### src/rtl/seg_pkg.sv
// Shared constants and types for the seven-segment display path.
package seg_pkg;

  typedef enum logic {BLANK, SHOW} scan_st_t;

  localparam int unsigned NDIG = 4;

  localparam logic [7:0] SEG_ZERO = 8'h3F;
  localparam logic [7:0] SEG_OFF  = 8'h00;

  // Active-high digit patterns, bit0=a .. bit6=g, bit7=dp.
  localparam logic [7:0] SEG_D0 = 8'h3F;
  localparam logic [7:0] SEG_D1 = 8'h06;
  localparam logic [7:0] SEG_D2 = 8'h5B;
  localparam logic [7:0] SEG_D3 = 8'h4F;
  localparam logic [7:0] SEG_D4 = 8'h66;
  localparam logic [7:0] SEG_D5 = 8'h6D;
  localparam logic [7:0] SEG_D6 = 8'h7D;
  localparam logic [7:0] SEG_D7 = 8'h07;
  localparam logic [7:0] SEG_D8 = 8'h7F;
  localparam logic [7:0] SEG_D9 = 8'h6F;

  // BCD digit to segment pattern; non-decimal codes render dark.
  function automatic logic [7:0] seg_digit(input logic [3:0] d);
    logic [7:0] p;
    case (d)
      4'd0:    p = SEG_D0;
      4'd1:    p = SEG_D1;
      4'd2:    p = SEG_D2;
      4'd3:    p = SEG_D3;
      4'd4:    p = SEG_D4;
      4'd5:    p = SEG_D5;
      4'd6:    p = SEG_D6;
      4'd7:    p = SEG_D7;
      4'd8:    p = SEG_D8;
      4'd9:    p = SEG_D9;
      default: p = SEG_OFF;
    endcase
    return p;
  endfunction

endpackage

### src/rtl/seg_lz_mask.sv
// Leading-zero suppress mask: a digit is hidden only if it and every more
// significant digit show a bare zero. Digit 0 is never hidden.
module seg_lz_mask
  import seg_pkg::*;
#(
  parameter bit LZB = 1'b0
) (
  input  logic [7:0]      f3,
  input  logic [7:0]      f2,
  input  logic [7:0]      f1,
  output logic [NDIG-1:0] mask
);

  logic s3, s2, s1;

  // Chain the zero tests from the most significant digit downwards.
  always_comb begin
    s3   = (f3 == SEG_ZERO);
    s2   = s3 && (f2 == SEG_ZERO);
    s1   = s2 && (f1 == SEG_ZERO);
    mask = LZB ? {s3, s2, s1, 1'b0} : '0;
  end

endmodule

### src/rtl/seg_scan_mux.sv
// Time-multiplexes four snapshotted segment patterns onto one bus with
// active-low anode enables and a dark gap before every digit.
module seg_scan_mux
  import seg_pkg::*;
#(
  parameter int unsigned BLANK_CYC = 16,
  parameter int unsigned SHOW_CYC  = 50000,
  parameter bit          LZB       = 1'b0,
  parameter bit          SEG_INV   = 1'b0
) (
  input  logic       TIMER,
  input  logic       BUTTON_N,
  input  logic [7:0] A0,
  input  logic [7:0] A1,
  input  logic [7:0] A2,
  input  logic [7:0] A3,
  output logic [7:0] SEG,
  output logic [3:0] AN
);

  localparam int unsigned MaxCyc = (BLANK_CYC > SHOW_CYC) ? BLANK_CYC : SHOW_CYC;
  localparam int unsigned CntW   = (MaxCyc > 1) ? $clog2(MaxCyc) : 1;
  localparam logic [CntW-1:0] BlankLast = CntW'(BLANK_CYC - 1);
  localparam logic [CntW-1:0] ShowLast  = CntW'(SHOW_CYC - 1);
  localparam logic [7:0]      SegMask   = {8{SEG_INV}};

  scan_st_t        st_q, st_d;
  logic [1:0]      idx_q, idx_d;
  logic [CntW-1:0] cnt_q, cnt_d;
  logic [7:0]      frame_q [NDIG];
  logic [7:0]      frame_d [NDIG];
  logic [3:0]      an_q, an_d;
  logic [7:0]      seg_q, seg_d;
  logic [NDIG-1:0] lz_mask;
  logic            snap;

  // Mask is taken from the next frame contents so it lines up with the
  // registered outputs below.
  seg_lz_mask #(
    .LZB (LZB)
  ) u_lz_mask (
    .f3   (frame_d[3]),
    .f2   (frame_d[2]),
    .f1   (frame_d[1]),
    .mask (lz_mask)
  );

  // State, counter and frame registers.
  always_ff @(posedge TIMER or negedge BUTTON_N) begin
    if (!BUTTON_N) begin
      st_q    <= BLANK;
      idx_q   <= 2'd0;
      cnt_q   <= '0;
      frame_q <= '{default: SEG_OFF};
    end else begin
      st_q    <= st_d;
      idx_q   <= idx_d;
      cnt_q   <= cnt_d;
      frame_q <= frame_d;
    end
  end

  // Next-state: blank/show phase sequencing plus the once-per-frame snapshot.
  always_comb begin
    st_d    = st_q;
    idx_d   = idx_q;
    cnt_d   = cnt_q + CntW'(1);
    frame_d = frame_q;
    snap    = (st_q == BLANK) && (idx_q == 2'd0) && (cnt_q == '0);
    if (snap) begin
      frame_d[0] = A0;
      frame_d[1] = A1;
      frame_d[2] = A2;
      frame_d[3] = A3;
    end
    unique case (st_q)
      BLANK: begin
        if (cnt_q == BlankLast) begin
          st_d  = SHOW;
          cnt_d = '0;
        end
      end
      SHOW: begin
        if (cnt_q == ShowLast) begin
          st_d  = BLANK;
          cnt_d = '0;
          idx_d = idx_q + 2'd1;
        end
      end
      default: begin
        st_d  = BLANK;
        cnt_d = '0;
      end
    endcase
  end

  // Output decode from the next state so SEG/AN can be registered glitch-free
  // and still change on the same edge as the state.
  always_comb begin
    an_d  = 4'b1111;
    seg_d = SEG_OFF ^ SegMask;
    if (st_d == SHOW) begin
      seg_d = frame_d[idx_d] ^ SegMask;
      if (!lz_mask[idx_d]) begin
        an_d = ~(4'b0001 << idx_d);
      end
    end
  end

  // Output registers; reset darkens the display without waiting for a clock.
  always_ff @(posedge TIMER or negedge BUTTON_N) begin
    if (!BUTTON_N) begin
      an_q  <= 4'b1111;
      seg_q <= SEG_OFF ^ SegMask;
    end else begin
      an_q  <= an_d;
      seg_q <= seg_d;
    end
  end

  assign AN  = an_q;
  assign SEG = seg_q;

endmodule

### config.mk
export PLATFORM = asap7
export DESIGN_NAME = seg_scan_mux
export DESIGN_NICKNAME = d
export VERILOG_FILES = /design/src/rtl/seg_pkg.sv /design/src/rtl/seg_lz_mask.sv /design/src/rtl/seg_scan_mux.sv
export SDC_FILE = /design/constraint.sdc
export NUM_CORES = 1
export LEC_CHECK = 0
export CORE_ASPECT_RATIO = 1.4
export CORE_UTILIZATION = 50
export CORNER = TC
export CTS_CLUSTER_SIZE = 8
export DETAILED_ROUTE_END_ITERATION = 8
export DONT_BUFFER_PORTS = 1
export PLACE_DENSITY = 0.68
export SYNTH_ARGS = -nofsm -noshare
export SYNTH_HDL_FRONTEND = slang
export SYNTH_HIERARCHICAL = 1
export SYNTH_MINIMUM_KEEP_SIZE = 0
export SYNTH_SLANG_ARGS = --single-unit
### constraint.sdc
# times in ps, capacitances in fF
create_clock -name TIMER -period 490 [get_ports TIMER]
set_input_delay 49 -clock TIMER [delete_from_list [all_inputs] [get_ports TIMER]]
set_output_delay 49 -clock TIMER [all_outputs]
set_load 2 [all_outputs]
==> results.cfg, run 1 <==
[clocking]
numCtsBuffers = 9
cts.clk_slew.worst_paths_ps = 21
h-tree-depth = 3
cts_tree = built
clk_latency_ps = 62
cts_max_path_buffers = 2
clockRootBuffer = BUFx4
cts_num_sinks = 63

[cells_and_area]
areaGrowthSynthToFinish_pct = 18.0
stdcell_area_um2 = 53.3
layout.nets = 423
drive_gt1_frac = 0.317
n_antenna_cell = 0
fillers = 468

[power_and_ir_drop]
power_density_nw_per_um2 = 4810
ir_drop_v = 0.00158
p_leak_nw = 35.1

[placement]
dpl_cell_area_um2 = 49.6
dp_slack_ps = 73.7
dp_hpwl_um = 606
place.gp.congestion = 0.553
io_buffers = 0

[setup_path]
end_kind = flop
path_max_fanout = 24
r2r_setup_slack_ps = 67
worstPathArrival_ps = 479
cp.required_ps = 546
critPathKind = flop to flop
critPathLaunchType = flop

[global_route]
grt_max_degree = 64
grt_usage = 0.0815
grt.overflow.total = 0
grt_pass1_vias = 2772
grt_pass1_wl_mm = 1.35

[timing]
worst_slew_pin_slew_ps = 176
rsz0062_at_grt = no
fmax_ghz = 2.36
finalCritPeriodShare = 0.864
relSlewSlack = 0.451
clock_skew_ps = 3.55
tns_ps = 0
final_hold_viol_count = 0
finalSetupViolCount = 0
maxSlewViolCount = 0
fin_crit_ps = 423
layout_setup_ws_ps = 66.6

[flow_run]
cap_viol_max_count = 0

[yosys]
synth_area_um2 = 45.2
yosys_register_bits = 63
yosys.cell_types.count = 27
ys_warn_count = 33
syn_avg_cell_area_um2 = 0.151
syn_inst = 299
yosysSeqAreaShare = 0.529

[drt]
drc = 0
num_vias = 2889
drt-initial-drc-count = 82
dr.pass1.iters = 4
wl_per_cell_um = 1.73
vias_per_cell = 6.07
wl_um = 822
ant_nets = 0

[floorplan]
fp.dieH_um = 13.2
io_pins = 46
die_w_um = 10.0
rows = 41
initial_utilization = 0.511
core_um2 = 88.5
dieArea_um2 = 133

[hold_path]
hp-class = input pin to asynchronous set/reset pin

[status]
status = completed
layer usage:
layer,GRT usage,wire length (um),share of wire,vias to the layer above
M1,-,-,-,1100
M5,0.0347,35,0.043,0
M7,0,0,0,-
M6,0,0,0,0
M3,0.175,458,0.56,135
M2,0.154,272,0.33,1615
M4,0.0356,56,0.068,39
per-stage QoR:
stage,hold WS (ps),utilization,total power (W),cells
5_1_grt,2.30,0.603,0.000265,476
4_1_cts,6.19,0.603,0.000258,476
2_1_floorplan,22.3,-,0.000138,364
3_3_place_gp,29.4,0.560,0.000139,434
6_report,0.0276,0.603,0.000257,476
3_5_place_dp,29.3,0.560,0.000139,434
cell usage in the layout (no fill, tap or decap), drive strengths merged, types with 10 or more instances in the layout:
cell and instances:
AND2 13, BUF 44, DFFASRHQN 63, INV 37, NAND2 37, OA21 27, OA211 16, OAI21 10
OR2 12, OR3 21, TIEHI 63
synthesized netlist by cell type, drive strengths merged:
cell,instances,area (um^2)
AND2,13,1.20
AOI21,1,0.117
NAND2,37,3.24
OR4,7,0.714
OAI21,10,1.17
TIEHI,1,0.0437
OR2,12,1.05
TIELO,1,0.0437
OA21,27,2.76
XNOR2,2,0.321
BUF,16,1.25
INV,35,1.55
OR3,21,1.84
AND3,9,0.787
DFFASRHQN,63,23.9
NOR3,1,0.160
NAND3,2,0.321
AND4,4,0.408
OA211,16,1.87
AO21,9,0.787
OR5,2,0.233
NOR2,2,0.175
XOR2,8,1.28
what timing repair did:
| action | CTS | global route |
|---|---|---|
| hold buffers | 26 | 0 |
| endpoints found under the hold margin | 87 | 0 |
| setup buffers | 0 | 0 |
state kept, by name (all words and copies together) (netlist names):
name / count
SEG: 8
st_q: 1
cnt_q: 16
idx_q: 2
frame_q: 32
AN: 4
area by class of cell:
| type | count | area [um^2] | area share |
|---|---|---|---|
| Inverter | 35 | 1.55 | 0.0290 |
| Timing Repair Buffer | 30 | 2.41 | 0.0451 |
| Clock inverter | 2 | 0.146 | 0.00273 |
| Multi-Input combinational cell | 183 | 18.4 | 0.345 |
| Tie cell | 67 | 2.93 | 0.0549 |
| Sequential cell | 63 | 23.9 | 0.448 |
| Clock buffer | 14 | 1.62 | 0.0303 |
| Tap cell | 82 | 2.39 | 0.0448 |
critical path: stages (launching register included):
cell	delay [ps]
DFFASRHQNx1	79
OR4x1	42
NOR3x1	33
AOI21x1	86
NOR2x1	86
OA211x2	55
OA211x2	32
power breakdown:
| group | total, W | leakage [nW] | switching [W] | internal, W |
|---|---|---|---|---|
| combinational | 0.0000238 | 22.0 | 0.0000126 | 0.0000112 |
| clock | 0.000114 | 2.15 | 0.0000532 | 0.0000605 |
| sequential | 0.000119 | 10.9 | 0.00000347 | 0.000116 |
final timing paths:
kind | startpoint | endpoint | cells past startpoint
max | cnt_q[0]$_DFF_PN0_ | SEG[3]$_DFF_PN0_ | 6
min | BUTTON_N | cnt_q[12]$_DFF_PN0_ | 2
max reg2reg | cnt_q[0]$_DFF_PN0_ | SEG[3]$_DFF_PN0_ | 6
min reg2reg | cnt_q[0]$_DFF_PN0_ | cnt_q[0]$_DFF_PN0_ | 0
max in group asynchronous | BUTTON_N | AN[2]$_DFF_PN1_ | 2
min in group TIMER | A1[0] | frame_q[16]$_DFF_PN0_ | 2
kinds of logic (layout without fill, tap and decap cells):
| logic type | Yosys count | count (layout) | share of synthesized area |
|---|---|---|---|
| XOR/XNOR | 10 | 10 | 0.0355 |
| flip-flops | 63 | 63 | 0.529 |
| AO/OA/AOI/OAI | 63 | 63 | 0.148 |
| other | 2 | 67 | 0.00194 |
| AND/OR/NAND/NOR | 110 | 110 | 0.224 |
| buffers and inverters | 51 | 81 | 0.0620 |
(Power assumes the default switching activity.)
==> inputs of run 2 (changes only) <==
==> constraint.sdc (replaced) <==
# times in ps, capacitances in fF
create_clock -name TIMER -period 470 [get_ports TIMER]
set_input_delay 47 -clock TIMER [delete_from_list [all_inputs] [get_ports TIMER]]
set_output_delay 47 -clock TIMER [all_outputs]
set_load 2 [all_outputs]
==> run 2 against run 1 <==
Effect of this change:
- clock skew is essentially flat
- hold slack gained 6.5 ps
- sequential cell count stayed put
- final cell count did not move
- sequential share of layout area shrank 0.16 points
- via count is 3.0% lower
- combinational power rose by 4%
- largest cell class unchanged
==> results.cfg, run 2 (synthesis results as in run 1) <==
[clocking]
cts_setup_buffers = 0
ctsHoldBuffers = 26
clockRootBuffer = BUFx4
numCtsBuffers = 9
h-tree-depth = 3
cts_max_path_buffers = 2
clk_latency_ps = 61
cts.clk_slew.worst_paths_ps = 21
cts_tree = built
cts_num_sinks = 63

[setup_path]
slowest_delay_ps = 80
cp_num_buf_inv = 0
path_delay_family = simple AND/OR/NAND/NOR gates
cp.required_ps = 514
path_max_fanout = 6
r2r_cells = 6
crit_chain = OR4x1 -> OR5x1 -> OR5x1 -> OR4x1 -> XOR2x2 -> AND2x4
worstPathArrival_ps = 431
r2r_setup_slack_ps = 83
critPathSlowestCell = DFFASRHQNx1
rr_endpoint = cnt_q[15]$_DFF_PN0_
end_kind = flop
critPathKind = flop to flop
critPathLaunchType = flop
crit_cells = 6
reg2reg_from = cnt_q[0]$_DFF_PN0_

[placement]
dp_slack_ps = 87.4
io_buffers = 0
post-place-cells = 434
place.gp.congestion = 0.563
dp_hpwl_um = 529

[cells_and_area]
areaGrowthSynthToFinish_pct = 18.5
final_util = 0.605
regMostFlops = frame_q
final_cells = 476
drive_gt1_frac = 0.317
layout.nets = 424
mostFrequentLayoutCells = DFFASRHQNx1, TIEHIx1, NAND2x1, INVx1
largest_register_ffs = 32
n_antenna_cell = 0
fillers = 460

[drt]
dr.pass1.iters = 4
wl_per_cell_um = 1.54
drt-initial-drc-count = 22
drc = 0
ant_nets = 0
wl_um = 735
num_vias = 2803
vias_per_cell = 5.89

[timing]
fin_crit_ps = 387
fmax_ghz = 2.59
rsz0062_at_grt = no
worst_slew_pin_slew_ps = 157
finalCritPeriodShare = 0.823
maxSlewViolCount = 0
tns_ps = 0
relSlewSlack = 0.511
layout_setup_ws_ps = 83.3
final_hold_viol_count = 0
clock_skew_ps = 3.55
finalSetupViolCount = 0

[floorplan]
fp.dieH_um = 13.2
die_w_um = 10.0
dieArea_um2 = 133
io_pins = 46
core_um2 = 88.5
rows = 41
initial_utilization = 0.511

[hold_path]
holdPathEnd = frame_q[11]$_DFF_PN0_
holdCritStartpoint = A2[3]
hold_depth = 2
hp-class = input pin to flop

[global_route]
grt_pass1_wl_mm = 1.22
grt_pass1_vias = 2622
grt_usage = 0.0730
grt_max_degree = 64
grt.overflow.total = 0

[flow_run]
cap_viol_max_count = 0

[power_and_ir_drop]
ir_drop_v = 0.00196
power_density_nw_per_um2 = 5140
p_leak_nw = 35.4

[status]
status = completed
run 2: cell count changes in the layout (fill, tap and decap cells not counted):
| cell | previous run | this run |
|---|---|---|
| BUFx10 | 1 | 4 |
| BUFx8 | 3 | 1 |
| INVx3 | 2 | 1 |
run 2: stage by stage:
stage	total power (W)	area [um^2]	hold WS (ps)
finish	0.000275	53.5	6.53
global route	0.000285	53.5	1.58
CTS	0.000277	53.5	4.76
detailed placement	0.000145	49.6	27.5
global placement	0.000145	49.6	27.5
floorplan	0.000144	48.0	20.3
run 2: final cells by class:
type,count,area [um^2],share of cell area
clock buffers,14,1.81,0.0338
multi-input cells,183,18.4,0.344
inverters,35,1.55,0.0289
tie cells,67,2.93,0.0548
repair buffers,31,2.48,0.0463
flip-flops and latches,63,23.9,0.446
clock inverters,1,0.0729,0.00136
well taps,82,2.39,0.0447
run 2: how the worst max path moves through the flow:
stage	startpoint	endpoint	slack [ps]
floorplan	cnt_q[0]$_DFF_PN0_	cnt_q[15]$_DFF_PN0_	101
global placement	cnt_q[0]$_DFF_PN0_	cnt_q[15]$_DFF_PN0_	92
detailed placement	cnt_q[0]$_DFF_PN0_	cnt_q[15]$_DFF_PN0_	87
CTS	cnt_q[0]$_DFF_PN0_	cnt_q[15]$_DFF_PN0_	84
global route	cnt_q[0]$_DFF_PN0_	cnt_q[15]$_DFF_PN0_	76
finish	cnt_q[0]$_DFF_PN0_	cnt_q[15]$_DFF_PN0_	83
run 2: metal layers:
metal	global-route usage	wire, um	up-vias
M1	-	-	1101
M2	0.154	271	1546
M3	0.142	372	122
M4	0.0257	54	34
M5	0.0406	37	0
M6	0	0	0
M7	0	0	-
run 2: power by group:
group	internal [W]	switching, W	total, W
combinational	0.0000118	0.0000129	0.0000247
clock	0.0000726	0.0000533	0.000126
sequential	0.000121	0.00000355	0.000124
total	0.000205	0.0000698	0.000275
run 2: worst reg2reg max path, stage delays in order (launching register included):
cell,delay [ps]
DFFASRHQNx1,80
OR4x1,62
OR5x1,65
OR5x1,62
OR4x1,47
XOR2x2,37
AND2x4,18
==> inputs of run 3 (changes only) <==
==> constraint.sdc (replaced) <==
# times in ps, capacitances in fF
create_clock -name TIMER -period 397 [get_ports TIMER]
set_input_delay 39.7 -clock TIMER [delete_from_list [all_inputs] [get_ports TIMER]]
set_output_delay 39.7 -clock TIMER [all_outputs]
set_load 2 [all_outputs]
==> run 3 against run 2 <==
Effect of this change:
- die area stayed put
- largest cell class unchanged
- final cell count is 7.1% higher
- setup slack worse by 60 ps
- clock-buffer cell count unchanged
- critical endpoint unchanged
- routed wire length rose by 9.4%
- clock power increased by 6%
- fmax grew 3.6%
- via count rose by 7.3%
==> results.cfg, run 3 (synthesis results as in run 1) <==
[status]
status = completed

[setup_path]
cp.required_ps = 441
critPathSlowestCell = DFFASRHQNx1
cp_num_buf_inv = 0
r2r_cells = 6
reg2reg_from = cnt_q[3]$_DFF_PN0_
path_max_fanout = 5
worstPathArrival_ps = 417
path_delay_family = simple AND/OR/NAND/NOR gates
critPathKind = flop to flop
crit_chain = OR4x1 -> OR5x1 -> OR5x1 -> OR4x1 -> XOR2x2 -> AND2x4
slowest_delay_ps = 70
end_kind = flop
r2r_setup_slack_ps = 24
rr_endpoint = cnt_q[15]$_DFF_PN0_
critPathLaunchType = flop

[timing]
tns_ps = 0
relSlewSlack = 0.606
final_hold_viol_count = 0
fmax_ghz = 2.68
finalSetupViolCount = 0
fin_crit_ps = 373
clock_skew_ps = 3.81
worst_slew_pin_slew_ps = 126
maxSlewViolCount = 0
finalCritPeriodShare = 0.941
rsz0062_at_grt = no

[clocking]
numCtsBuffers = 9
clk_latency_ps = 61
ctsHoldBuffers = 45
cts_setup_buffers = 0
cts_max_path_buffers = 2
h-tree-depth = 3
cts.clk_slew.worst_paths_ps = 20
cts_num_sinks = 63
clockRootBuffer = BUFx4
cts_tree = built

[cells_and_area]
regMostFlops = frame_q
drive_gt1_frac = 0.371
largest_register_ffs = 32
areaGrowthSynthToFinish_pct = 23.8
layout.nets = 459
mostFrequentLayoutCells = DFFASRHQNx1, TIEHIx1, BUFx2, NAND2x1, INVx1
final_util = 0.632
fillers = 479
n_antenna_cell = 0

[drt]
drt-initial-drc-count = 60
wl_um = 804
wl_per_cell_um = 1.58
dr.pass1.iters = 4
drc = 0
num_vias = 3009
vias_per_cell = 5.90
ant_nets = 0

[global_route]
grt_usage = 0.0781
grt.overflow.total = 0
grt_pass1_wl_mm = 1.30
grt_pass1_vias = 2910
grt_max_degree = 64

[floorplan]
core_um2 = 88.5
die_w_um = 10.0
io_pins = 46
fp.dieH_um = 13.2
dieArea_um2 = 133
rows = 41
initial_utilization = 0.511

[placement]
dp_hpwl_um = 560
place.gp.congestion = 0.561
io_buffers = 0

[power_and_ir_drop]
p_leak_nw = 38.1
power_density_nw_per_um2 = 5630
ir_drop_v = 0.00212

[flow_run]
cap_viol_max_count = 0

[hold_path]
holdCritStartpoint = A0[7]
hp-class = input pin to flop
hold_depth = 2
holdPathEnd = frame_q[31]$_DFF_PN0_
-- run 3: changes by cell type in the layout (fill, tap and decap cells not counted), sizes merged --
cell  previous run  this run
INV             36        35
BUF             45        80
-- run 3: per-stage QoR --
stage                     setup slack (ps)  hold slack, ps  area, um^2  cells  power, W
after floorplan                       28.1            13.0        48.0    364  0.000171
after global placement                35.2            20.2        50.0    438  0.000172
after detailed placement              28.8            20.2        50.0    438  0.000172
after CTS                             24.2           0.129        55.0    497  0.000314
after global routing                  17.9           0.479        55.9    510  0.000325
final                                 23.6            4.91        55.9    510  0.000315
-- run 3: how the worst max path moves through the flow --
stage                        from                   to  slack [ps]  cells after the start
6_report       cnt_q[3]$_DFF_PN0_  cnt_q[15]$_DFF_PN0_          24                      6
5_1_grt        cnt_q[3]$_DFF_PN0_  cnt_q[15]$_DFF_PN0_          18                      6
4_1_cts        cnt_q[3]$_DFF_PN0_  cnt_q[15]$_DFF_PN0_          24                      6
3_5_place_dp   cnt_q[3]$_DFF_PN0_  cnt_q[15]$_DFF_PN0_          29                      6
3_3_place_gp   cnt_q[3]$_DFF_PN0_  cnt_q[15]$_DFF_PN0_          35                      6
2_1_floorplan  cnt_q[0]$_DFF_PN0_  cnt_q[15]$_DFF_PN0_          28                      6
-- run 3: final cells by class --
type / count / area, um^2 / share of cell area
clock buffer: 14 / 1.62 / 0.0289
timing repair buffer: 66 / 5.15 / 0.0920
inverter: 35 / 1.55 / 0.0276
sequential: 63 / 23.9 / 0.427
tap: 82 / 2.39 / 0.0428
tie: 67 / 2.93 / 0.0524
multi-input combinational: 183 / 18.4 / 0.329
-- run 3: power by group --
group          internal, W  switching [W]
combinational    0.0000178      0.0000167
sequential        0.000143     0.00000436
clock            0.0000727      0.0000604
-- run 3: layer usage --
layer / up-vias / wire length [um] / track usage
M6: 0 / 0 / 0
M4: 36 / 62 / 0.0288
M1: 1170 / - / -
M3: 146 / 425 / 0.163
M5: 0 / 41 / 0.0384
M2: 1657 / 275 / 0.154
M7: - / 0 / 0
